### src/rtl/instqueue_if.sv
// instqueue_if: fetch/decode handshake bundle for the instruction queue.
//   slave  modport - the queue itself: takes pushes from fetch and the
//                    downstream stall, drives almost-full and decoder outputs.
//   master modport - the environment around the queue (fetch + decode side).
// Parameters: IDWidth (instruction width), AddressWidth (PC width).
interface instqueue_if #(
    parameter int unsigned IDWidth      = 32,
    parameter int unsigned AddressWidth = 32
) ();
    logic                    if_instqueue_en_in;
    logic [IDWidth-1:0]      if_instqueue_inst_in;
    logic [AddressWidth-1:0] if_instqueue_pc_in;
    logic                    instqueue_if_full_out;
    logic                    rs_instqueue_stall_in;
    logic                    instqueue_decoder_en_out;
    logic [IDWidth-1:0]      instqueue_decoder_inst_out;
    logic [AddressWidth-1:0] instqueue_decoder_pc_out;

    modport slave (
        input  if_instqueue_en_in, if_instqueue_inst_in, if_instqueue_pc_in,
        input  rs_instqueue_stall_in,
        output instqueue_if_full_out,
        output instqueue_decoder_en_out, instqueue_decoder_inst_out,
        output instqueue_decoder_pc_out
    );

    modport master (
        output if_instqueue_en_in, if_instqueue_inst_in, if_instqueue_pc_in,
        output rs_instqueue_stall_in,
        input  instqueue_if_full_out,
        input  instqueue_decoder_en_out, instqueue_decoder_inst_out,
        input  instqueue_decoder_pc_out
    );
endinterface

### src/rtl/instqueue.sv
// instqueue: circular instruction FIFO between fetch and decode.
// Buffers {inst, pc} pairs, pops at most one per cycle into registered
// decoder outputs, raises an almost-full flag to throttle fetch and is
// flushed completely by clear_in.
// Ports:
//   clk_in   - clock
//   rst_in   - asynchronous active-low reset
//   rdy_in   - global ready; low freezes every register
//   clear_in - flush (mispredict / redirect); wins over push and pop
//   bus      - instqueue_if.slave: fetch push, almost-full, downstream
//              stall, decoder en/inst/pc
// Optional build macro: INSTQUEUE_BYPASS_EN - when the queue is empty and
// downstream is not stalled, a pushed word goes straight to the decoder
// outputs on the same edge without touching storage.
module instqueue #(
    parameter int unsigned IDWidth      = 32,
    parameter int unsigned AddressWidth = 32,
    parameter int unsigned DEPTH        = 16,
    parameter int unsigned FULL_MARGIN  = 2
) (
    input logic         clk_in,
    input logic         rst_in,
    input logic         rdy_in,
    input logic         clear_in,
    instqueue_if.slave  bus
);
    localparam int unsigned PtrW = $clog2(DEPTH);
    localparam logic [PtrW:0] CntFull = (PtrW+1)'(DEPTH);
    localparam logic [PtrW:0] CntThr  = (PtrW+1)'(DEPTH - FULL_MARGIN);

    logic [IDWidth-1:0]      inst_mem [DEPTH];
    logic [AddressWidth-1:0] pc_mem   [DEPTH];
    logic [PtrW-1:0]         head, tail;
    logic [PtrW:0]           count, count_nxt;
    logic                    do_pop, do_push, do_bypass;

    always_comb begin
        do_pop = (count != '0) && !bus.rs_instqueue_stall_in;
`ifdef INSTQUEUE_BYPASS_EN
        do_bypass = (count == '0) && bus.if_instqueue_en_in && !bus.rs_instqueue_stall_in;
`else
        do_bypass = 1'b0;
`endif
        // A full queue still accepts a push when the same edge frees a slot.
        do_push = bus.if_instqueue_en_in && !do_bypass && ((count != CntFull) || do_pop);
        count_nxt = count;
        if (do_push && !do_pop)
            count_nxt = count + (PtrW+1)'(1);
        else if (do_pop && !do_push)
            count_nxt = count - (PtrW+1)'(1);
    end

    // Storage has no reset; only entries between head and tail are meaningful.
    // With count==DEPTH and push+pop, tail==head: the pop below reads the old
    // word before this write lands.
    always_ff @(posedge clk_in) begin
        if (rdy_in && !clear_in && do_push) begin
            inst_mem[tail] <= bus.if_instqueue_inst_in;
            pc_mem[tail]   <= bus.if_instqueue_pc_in;
        end
    end

    always_ff @(posedge clk_in or negedge rst_in) begin
        if (!rst_in) begin
            head                           <= '0;
            tail                           <= '0;
            count                          <= '0;
            bus.instqueue_if_full_out      <= 1'b0;
            bus.instqueue_decoder_en_out   <= 1'b0;
            bus.instqueue_decoder_inst_out <= '0;
            bus.instqueue_decoder_pc_out   <= '0;
        end else if (rdy_in) begin
            if (clear_in) begin
                head                         <= '0;
                tail                         <= '0;
                count                        <= '0;
                bus.instqueue_if_full_out    <= 1'b0;
                bus.instqueue_decoder_en_out <= 1'b0;
            end else begin
                if (do_pop) begin
                    bus.instqueue_decoder_inst_out <= inst_mem[head];
                    bus.instqueue_decoder_pc_out   <= pc_mem[head];
                    bus.instqueue_decoder_en_out   <= 1'b1;
                    head                           <= head + 1'b1;
                end else if (do_bypass) begin
                    bus.instqueue_decoder_inst_out <= bus.if_instqueue_inst_in;
                    bus.instqueue_decoder_pc_out   <= bus.if_instqueue_pc_in;
                    bus.instqueue_decoder_en_out   <= 1'b1;
                end else begin
                    bus.instqueue_decoder_en_out   <= 1'b0;
                end
                if (do_push)
                    tail <= tail + 1'b1;
                count                     <= count_nxt;
                bus.instqueue_if_full_out <= (count_nxt >= CntThr);
            end
        end
    end
endmodule

### src/flat_wrapper.sv
// flat-port wrapper written by rule: the top's interface ports become plain ports
module instqueue_flat 
#(
    parameter int unsigned IDWidth      = 32,
    parameter int unsigned AddressWidth = 32,
    parameter int unsigned DEPTH        = 16,
    parameter int unsigned FULL_MARGIN  = 2
)
  (clk_in, rst_in, rdy_in, clear_in, bus_if_instqueue_en_in, bus_if_instqueue_inst_in, bus_if_instqueue_pc_in, bus_rs_instqueue_stall_in, bus_instqueue_if_full_out, bus_instqueue_decoder_en_out, bus_instqueue_decoder_inst_out, bus_instqueue_decoder_pc_out);
  instqueue_if #(.IDWidth(IDWidth), .AddressWidth(AddressWidth)) bus_i ();
  input logic clk_in;
  input logic rst_in;
  input logic rdy_in;
  input logic clear_in;
  input wire logic [$bits(bus_i.if_instqueue_en_in)-1:0] bus_if_instqueue_en_in;
  input wire logic [$bits(bus_i.if_instqueue_inst_in)-1:0] bus_if_instqueue_inst_in;
  input wire logic [$bits(bus_i.if_instqueue_pc_in)-1:0] bus_if_instqueue_pc_in;
  input wire logic [$bits(bus_i.rs_instqueue_stall_in)-1:0] bus_rs_instqueue_stall_in;
  output wire logic [$bits(bus_i.instqueue_if_full_out)-1:0] bus_instqueue_if_full_out;
  output wire logic [$bits(bus_i.instqueue_decoder_en_out)-1:0] bus_instqueue_decoder_en_out;
  output wire logic [$bits(bus_i.instqueue_decoder_inst_out)-1:0] bus_instqueue_decoder_inst_out;
  output wire logic [$bits(bus_i.instqueue_decoder_pc_out)-1:0] bus_instqueue_decoder_pc_out;
  assign bus_i.if_instqueue_en_in = bus_if_instqueue_en_in;
  assign bus_i.if_instqueue_inst_in = bus_if_instqueue_inst_in;
  assign bus_i.if_instqueue_pc_in = bus_if_instqueue_pc_in;
  assign bus_i.rs_instqueue_stall_in = bus_rs_instqueue_stall_in;
  assign bus_instqueue_if_full_out = bus_i.instqueue_if_full_out;
  assign bus_instqueue_decoder_en_out = bus_i.instqueue_decoder_en_out;
  assign bus_instqueue_decoder_inst_out = bus_i.instqueue_decoder_inst_out;
  assign bus_instqueue_decoder_pc_out = bus_i.instqueue_decoder_pc_out;
  instqueue #(.IDWidth(IDWidth), .AddressWidth(AddressWidth), .DEPTH(DEPTH), .FULL_MARGIN(FULL_MARGIN)) u_core (.clk_in(clk_in), .rst_in(rst_in), .rdy_in(rdy_in), .clear_in(clear_in), .bus(bus_i));
endmodule
### config.mk
export PLATFORM = asap7
export DESIGN_NAME = instqueue_flat
export DESIGN_NICKNAME = d
export VERILOG_FILES = /design/src/rtl/instqueue_if.sv /design/src/rtl/instqueue.sv /design/src/flat_wrapper.sv
export SDC_FILE = /design/constraint.sdc
export NUM_CORES = 1
export LEC_CHECK = 0
export BUFFER_PORTS_ARGS = -buffer_cell BUFx4_ASAP7_75t_R
export CORE_ASPECT_RATIO = 0.8
export CORE_MARGIN = 1.5
export CORE_UTILIZATION = 57
export CORNER = TC
export CTS_CLUSTER_DIAMETER = 20
export CTS_CLUSTER_SIZE = 40
export DETAILED_ROUTE_END_ITERATION = 16
export PLACE_DENSITY = 0.84
export SETUP_SLACK_MARGIN = 5.0
export SYNTH_ARGS = -nofsm -noshare
export SYNTH_HDL_FRONTEND = slang
export SYNTH_SLANG_ARGS = --single-unit
### constraint.sdc
# times in ps, capacitances in fF
create_clock -name clk_in -period 295 [get_ports clk_in]
set_clock_uncertainty 10 [all_clocks]
set_input_delay 59 -clock clk_in [delete_from_list [all_inputs] [get_ports clk_in]]
set_output_delay 59 -clock clk_in [all_outputs]
set_load 2 [all_outputs]
# == Word level (Yosys, flattened, before mapping) ==
# Memories as Yosys holds them, arrays and structs flattened. A register that Yosys moved wholly into a read port is not among the register bits.
# Index checks and enable logic that the tools add are counted.
# op_classes
addsub,4
n_mul,0
div_mod_pow,0
order_cmp,1
n_eq_ne,1
shifts,0
n_mux,12
n_bitwise,1
n_reduce_logical,19
# op_table
operator,n
$mux W4,4
$mux W5,3
$add A4 B1 Y4 const B,2
$logic_and A1 B1 Y1,6
$logic_not A1 Y1,6
$add A5 B1 Y5 const B,1
$ge A5 B4 Y1 const B,1
$mux W1,5
$ne A5 B5 Y1 const B,1
$reduce_bool A5 Y1,1
$sub A5 B1 Y5 const B,1
$reduce_and A2 Y1,2
$reduce_bool A2 Y1,2
$reduce_and A3 Y1,1
$logic_or A1 B1 Y1,1
$not A1 Y1,1
# totals
ff_bits,15
latchBits,0
ramBits,1024
mem_bits_ro,0
elab_cells,45
n_memories,2
# mem_list
memory,words,width,read_ports,rd_clocked_by_memory_dff,wr,line,source
u_core.inst_mem,16,32,1,1,1,instqueue.sv:31,logic [IDWidth-1:0] inst_mem [DEPTH];
u_core.pc_mem,16,32,1,1,1,instqueue.sv:32,logic [AddressWidth-1:0] pc_mem [DEPTH];

# == Logic depth before layout (Yosys ltp) ==
# Gate-level depths: netlist of run 1.
# depth
depth_word,10
ltp_mapped,10
ltp_nobuf,5

# == Worst setup path after synthesis of run 1 ==
# No wires, ideal clock.
# synth_path
path_type,register to register
start,reg u_core.count[3]
end,mem u_core.inst_mem[10][0]
t_arrival_ps,293.6
required_time_ps,267.0
path_slack_ps,-26.5
path_stages_with_launch,11
cell_sequence,DFFASRHQNx1 BUFx6f AND4x1 BUFx6f AND3x2 BUFx6f OR4x2 BUFx12f BUFx12f NAND2x1 OA21x2
# synth_between
elab_chain_cells,7
# synth_lines
element,line,source
from (decl),instqueue.sv:34,"logic [PtrW:0] count, count_nxt;"
from (signal assigned),instqueue.sv:94,count <= count_nxt;
$reduce_bool A5 Y1,instqueue.sv:38,do_pop = (count != '0) && !bus.rs_instqueue_stall_in;
$logic_and A1 B1 Y1,instqueue.sv:38,
$logic_or A1 B1 Y1 *,instqueue.sv:45,do_push = bus.if_instqueue_en_in && !do_bypass && ((count != CntFull) || do_pop);
$logic_and A1 B1 Y1 *,instqueue.sv:45,
$logic_and A1 B1 Y1 *,instqueue.sv:57,if (rdy_in && !clear_in && do_push) begin
$mux W1 *,instqueue.sv:57,
$mux W1 (not written as such) *,instqueue.sv:58,inst_mem[tail] <= bus.if_instqueue_inst_in;
to (decl),instqueue.sv:31,
# Mark *: on every way between the ends. The rest lies on a longest branch, timed or not.

==> impl_metrics.ini, run 1 <==
[power]
p_seq_share_pct = 47.0
swShare_pct = 30.9
power.share.clock_pct = 15.9
pwr-share-comb_pct = 37.1
vdd_drop_max_mv = 7.20
total_leakage_power_uw = 0.920
power.switching_uw = 4100
power_density_nw_per_um2 = 15900
intPower_uw = 9180
totalPowerFinal_uw = 13300

[die]
die_w_microns = 43.4
core_area_sq_um = 1300
start_util_pct = 57.4
dieArea_sq_um = 1530
io_pins = 136
rows = 119
die_h_microns = 35.3

[cells_and_area]
final_common_cell = NAND2x1
design_area_sq_um = 834
num_antenna_cells = 0
final_layout_size_suffix_gt1_share_pct = 45.3
layout.cells.most_common_list = NAND2x1 (1,307), OA21x2 (1,029), DFFHQNx1 (1,024)
nFillCells = 5768
area_growth_pct = 12.0
final-instance-count-excl-fill = 6334
fin_nets = 6091

[setup_path]
cpMaxStageDelayCell = DFFASRHQNx1
cp.required_ps = 386
reg2reg_depth = 7
critPathArrivalTime_ps = 437
critPathMaxStageDelay_ps = 62
crit_family = compound AO/OA/AOI/OAI gates
crit_path_start_kind = flip-flop
critPathBufInv = 3
critPathMaxFanout = 46
path_depth = 7
setup.worst_path.end_class = flip-flop
crit_type = flip-flop to flip-flop
path_cells = BUFx6f -> CKINVDCx8 -> BUFx24 -> OA211x2 -> OA33x2 -> AO21x1 -> OA21x2

[min_path]
hold_path_depth = 4
hp-class = primary input to flip-flop

[global_routing]
grt_util_all_layers_pct = 12.4
grt_max_degree = 57
overflow = 0
grt_pass1_wl_microns = 24900
grt_pass1_vias = 45600

[cts]
htreeDepth = 1
cts-root-buf = BUFx8
cts_tree = built
clk_path_buf_depth = 3
path_clk_slew_ps = 27
clock_sinks = 1103
clk_latency_ps = 115
cts_buffers = 31

[placement]
gp_congestion = 0.565
port_buffers = 135
place_hpwl_microns = 10200
placed_cells = 6022
placed_cell_area_sq_um = 772

[drt]
dr_wl_m3_microns = 8070
drc = 0
m4WireLength_microns = 2450
via_per_inst = 8.20
vias = 51900
drt_wl_total_microns = 16700
drt-initial-drc-count = 1365
firstDrtPassIters = 5
wire_per_inst_microns = 2.64
ant_nets = 0
routed.top_layer = M6
wl_m2_microns = 5920

[synthesis]
avgSynthCellArea_sq_um = 0.132
synth_ff_type = DFFHQNx1
synth_top_cells_by_area = DFFHQNx1 (40%), NAND2x1 (17%), OA21x2 (14%)
ys_seq_elements = 1103
syn_area_sq_um = 745
yosysWarnings = 1
yosys.area.top_type = DFFHQNx1
synth.distinct_cells = 35
synthCells = 5644
ys_seq_area_share_pct = 44.1
ys_async_sr_fraction_pct = 7.16
synth_top_cell_area_share_pct = 40.1

[outcome]
violations = setup timing
run_status = complete, but fails checks

[sta]
hold_viol = 0
period_needed_ps = 346
maxSlewHeadroom_pct = 27.4
slew_violations = 0
worst_slack_ps = -50.5
finalCritPeriodShare_pct = 117
finalSetupTns_ps = -23712
setup_violations = 1036
rsz0062_at_grt = yes
clock.fmax_ghz = 2.89
worst_slew_pin_slew_ps = 232

[run]
drv_cap = 0
[synth_stat cells, drive strengths merged, types with 4 or more instances]
| cell | number |
|---|---|
| AO21 | 138 |
| DFFHQN | 1024 |
| NAND2 | 1479 |
| OA33 | 128 |
| OR2 | 7 |
| AND3 | 6 |
| AO32 | 4 |
| BUF | 509 |
| DFFASRHQN | 79 |
| OAI21 | 7 |
| OR4 | 15 |
| INV | 595 |
| OR3 | 15 |
| NOR2 | 74 |
| OA211 | 513 |
| OA21 | 1029 |
[layer usage]
metal  track usage, %  up-vias
M7                  0        -
M6                  0        0
M5               1.26        2
M4               2.25      257
M3               25.4     3905
M2               31.3    28500
M1                  -    19300
[worst min-delay path: cells and delay by family]
kind	cells	cell delay (ps)
buffers and inverters	3	59
AOI/OAI and AO/OA	1	25
[final timing paths]
| check | endpoint | slack, ps | from |
|---|---|---|---|
| min reg2reg | u_core.inst_mem[5][15]$_DFFE_PP_ | 55 | u_core.inst_mem[5][15]$_DFFE_PP_ |
| max in group asynchronous | u_core.bus.instqueue_decoder_inst_out[12]$_DFFE_PN0P_ | 147 | rst_in |
| min | u_core.inst_mem[6][26]$_DFFE_PP_ | 7 | bus_if_instqueue_inst_in[26] |
| min in group asynchronous | u_core.bus.instqueue_decoder_pc_out[26]$_DFFE_PN0P_ | 15 | rst_in |
| max reg2reg | u_core.bus.instqueue_decoder_pc_out[21]$_DFFE_PN0P_ | -51 | u_core.head[2]$_DFFE_PN0P_ |
| max | u_core.bus.instqueue_decoder_pc_out[21]$_DFFE_PN0P_ | -51 | u_core.head[2]$_DFFE_PN0P_ |
[logic make-up after synthesis]
family / Yosys count / share of synthesized area, %
compound gates: 1828 / 26.6
xor+xnor: 3 / 0.0646
buf+inv: 1104 / 10.3
flops: 1103 / 44.1
other cells: 1 / 0.00587
simple gates: 1605 / 18.9
[per-stage QoR]
step,worst slack [ps],util (%),hold WS (ps)
3_3_place_gp,-39.1,59.5,55.1
3_5_place_dp,-40.7,59.5,55.0
2_1_floorplan,-26.4,-,27.8
6_report,-50.5,64.3,7.05
4_1_cts,-32.7,63.6,-24.7
5_1_grt,-51.4,64.3,0.164
[power groups by stage]
stage	Combinational, uW	Sequential (uW)	Clock (uW)
after floorplan	3520	6340	0
after global placement	4150	6380	0
after detailed placement	4200	6380	0
after CTS	4680	6230	2100
after global routing	5100	6280	2200
final	4930	6240	2110
[layout make-up]
| class | instances | area, sq um | area share (%) |
|---|---|---|---|
| sequential | 1103 | 329 | 39.4 |
| clock inverter | 1 | 0.408 | 0.0489 |
| tap | 298 | 8.69 | 1.04 |
| inverter | 595 | 26.4 | 3.16 |
| multi-input combinational | 3436 | 353 | 42.3 |
| timing repair buffer | 775 | 104 | 12.4 |
| tie | 79 | 3.46 | 0.414 |
| clock buffer | 47 | 10.7 | 1.28 |
[sequential cells by signal, summed over array words and instances (netlist names)]
register,count
u_core.bus.instqueue_decoder_inst_out,32
u_core.inst_mem,512
u_core.bus.instqueue_decoder_pc_out,32
u_core.head,4
u_core.count,5
u_core.bus.instqueue_if_full_out,1
u_core.tail,4
u_core.pc_mem,512
u_core.bus.instqueue_decoder_en_out,1
[timing repair]
item / CTS / global route
gates resized for setup: 348 / 98
setup endpoints to repair: 1124 / 1140
endpoints found under the hold margin: 1070 / 22
hold buffers: 141 / 3
pin swaps: 27 / 17
setup buffers: 21 / 17
gates cloned: 62 / 22
Power figures use the tool's default switching activity.
==> run 2: changes to the inputs <==
--- a/config.mk
+++ b/config.mk
@@ -14,6 +14,7 @@
 export CTS_CLUSTER_SIZE = 40
 export DETAILED_ROUTE_END_ITERATION = 16
 export PLACE_DENSITY = 0.84
+export REMOVE_ABC_BUFFERS = 1
 export SETUP_SLACK_MARGIN = 5.0
 export SYNTH_ARGS = -nofsm -noshare
 export SYNTH_HDL_FRONTEND = slang
==> run 2 against run 1 <==
Against the previous run:
- the run still ends with setup timing unresolved
- register-to-register slack improved by 4 ps
- non-clock buffer count shrank 8
- setup slack gained 3.5 ps
- power fell by 1.5%
- largest cell class unchanged
- core utilization is 0.77 points lower
- global-route usage is 0.16 points lower
- first-iteration DRC count grew 6.4%
- critical path type unchanged
- count of clock-buffer cells in the layout did not move
- combinational power down 4.1%
- largest power group unchanged
==> impl_metrics.ini, run 2 (synthesis gave the netlist of run 1 again) <==
[outcome]
run_status = complete, but fails checks
violations = setup timing

[cts]
htreeDepth = 1
clk_path_buf_depth = 3
cts_tree = built
clk_latency_ps = 114
clock_sinks = 1103
path_clk_slew_ps = 32
cts_buffers = 31
cts-root-buf = BUFx8

[cells_and_area]
num_antenna_cells = 0
nFillCells = 5819
reg.largest.list = u_core.inst_mem: 512 flops, u_core.pc_mem: 512 flops
layout.cells.most_common_list = NAND2x1 (1,371), OA21x2 (1,029), DFFHQNx1 (1,024)
area_growth_pct = 10.7
final_layout_size_suffix_gt1_share_pct = 44.5
final_common_cell = NAND2x1
fin_nets = 6085
design_area_sq_um = 824

[power]
power_density_nw_per_um2 = 15900
swShare_pct = 30.8
power.switching_uw = 4030
intPower_uw = 9050
power.share.clock_pct = 16.1
pwr-share-comb_pct = 36.1
p_seq_share_pct = 47.8
vdd_drop_max_mv = 7.27
total_leakage_power_uw = 0.898

[setup_path]
cp.required_ps = 378
setup.worst_path.end_class = flip-flop
cpMaxStageDelayCell = DFFASRHQNx1
path_cells = BUFx6f -> BUFx6f -> BUFx12f -> BUFx12f -> NAND2x2 -> OA211x2 -> OA33x2 -> AO21x1 -> OA21x2
crit_type = flip-flop to flip-flop
crit_path_start_kind = flip-flop
critPathMaxFanout = 8
critPathArrivalTime_ps = 425
critPathMaxStageDelay_ps = 73

[drt]
vias = 51900
dr_wl_m3_microns = 8130
ant_nets = 0
drc = 0
wire_per_inst_microns = 2.65
drt_wl_total_microns = 16800
m4WireLength_microns = 2350
firstDrtPassIters = 6
drt-initial-drc-count = 1453
wl_m2_microns = 6020
via_per_inst = 8.21

[sta]
setup_violations = 1064
clock.fmax_ghz = 2.92
worst_slew_pin_slew_ps = 86.0
rsz0062_at_grt = yes
period_needed_ps = 342
finalCritPeriodShare_pct = 116
maxSlewHeadroom_pct = 73.1
slew_violations = 0
worst_slack_ps = -47.0
hold_viol = 0

[placement]
gp_congestion = 0.581
port_buffers = 135
pre_cts_slack_ps = -44.2
place_hpwl_microns = 10300
placed_cell_area_sq_um = 769

[global_routing]
overflow = 0
grt_max_degree = 65
grt_pass1_wl_microns = 24600
grt_util_all_layers_pct = 12.2
grt_pass1_vias = 44800

[run]
drv_cap = 0

[die]
rows = 119
dieArea_sq_um = 1530
io_pins = 136
die_w_microns = 43.4
core_area_sq_um = 1300
start_util_pct = 57.4
die_h_microns = 35.3

[min_path]
hp-class = primary input to flip-flop
## run 2: cell types whose count changed in the layout (fill, tap and decap cells not counted), sizes merged
cell	before	now
INV	594	596
BUF	822	814
CKINVDC	2	1
AND3	6	7
## run 2: layer usage
| metal | part of all wire [%] | track usage (%) | vias up |
|---|---|---|---|
| M1 | - | - | 19300 |
| M2 | 36 | 30.8 | 28600 |
| M3 | 49 | 25.1 | 3783 |
| M4 | 14 | 2.42 | 250 |
| M5 | 1.6 | 1.13 | 0 |
| M6 | 0 | 0 | 0 |
| M7 | 0 | 0 | - |
## run 2: what timing repair did
item                                     CTS  global route
hold buffers                             141             0
gates resized for setup                  213           166
endpoints found under the setup margin  1132          1155
pin swaps                                 14            31
hold endpoints to repair                1114             0
setup buffers                             21            20
gates cloned                              26            38
## run 2: power by group through the flow
stage               clock network (uW)  logic, uW  registers, uW
CTS                               2090       4410           6240
detailed placement                   0       4240           6390
floorplan                            0       2230           6320
global route                      2200       4900           6290
global placement                     0       4190           6380
finish                            2110       4730           6250
## run 2: critical path, delay by kind of cell (launching register included)
kind / cells / cell delay (ps)
AO/OA/AOI/OAI: 4 / 106
buffers and inverters: 4 / 104
flip-flops: 1 / 73
AND/OR/NAND/NOR: 1 / 9
## run 2: final cells by class
| class | instances | area (sq um) | share of cell area (%) |
|---|---|---|---|
| clock buffers | 47 | 10.7 | 1.29 |
| clock inverters | 1 | 0.408 | 0.0495 |
| inverters | 595 | 26.1 | 3.17 |
| multi-input cells | 3437 | 350 | 42.4 |
| flip-flops and latches | 1103 | 329 | 39.8 |
| well taps | 298 | 8.69 | 1.05 |
| tie cells | 79 | 3.46 | 0.419 |
| repair buffers | 767 | 96.7 | 11.7 |
| repair inverters | 1 | 0.0729 | 0.00884 |
## run 2: path summary, 6_finish.rpt
kind / from / endpoint / slack, ps / cells after the start
worst max-delay path: u_core.head[0]$_DFFE_PN0P_ / u_core.bus.instqueue_decoder_inst_out[4]$_DFFE_PN0P_ / -47 / 9
max in group asynchronous: rst_in / u_core.bus.instqueue_decoder_inst_out[10]$_DFFE_PN0P_ / 182 / 5
worst min-delay path: bus_if_instqueue_pc_in[18] / u_core.pc_mem[4][18]$_DFFE_PP_ / 8 / 4
min in group asynchronous: rst_in / u_core.bus.instqueue_decoder_inst_out[3]$_DFFE_PN0P_ / 8 / 4
worst max register to register: u_core.head[0]$_DFFE_PN0P_ / u_core.bus.instqueue_decoder_inst_out[4]$_DFFE_PN0P_ / -47 / 9
worst min register to register: u_core.inst_mem[1][24]$_DFFE_PP_ / u_core.inst_mem[1][24]$_DFFE_PP_ / 54 / 2
## run 2: per-stage QoR
step / instances / TNS (ps) / power (uW) / utilization, % / hold slack, ps
2_1_floorplan: 5213 / -606282 / 8540 / - / 27.8
3_3_place_gp: 6034 / -25982 / 10600 / 59.2 / 54.9
3_5_place_dp: 6034 / -27773 / 10600 / 59.2 / 54.9
4_1_cts: 6270 / -14331 / 12700 / 62.2 / 2.10
5_1_grt: 6328 / -30169 / 13400 / 63.5 / 2.18
6_report: 6328 / -25555 / 13100 / 63.5 / 7.92
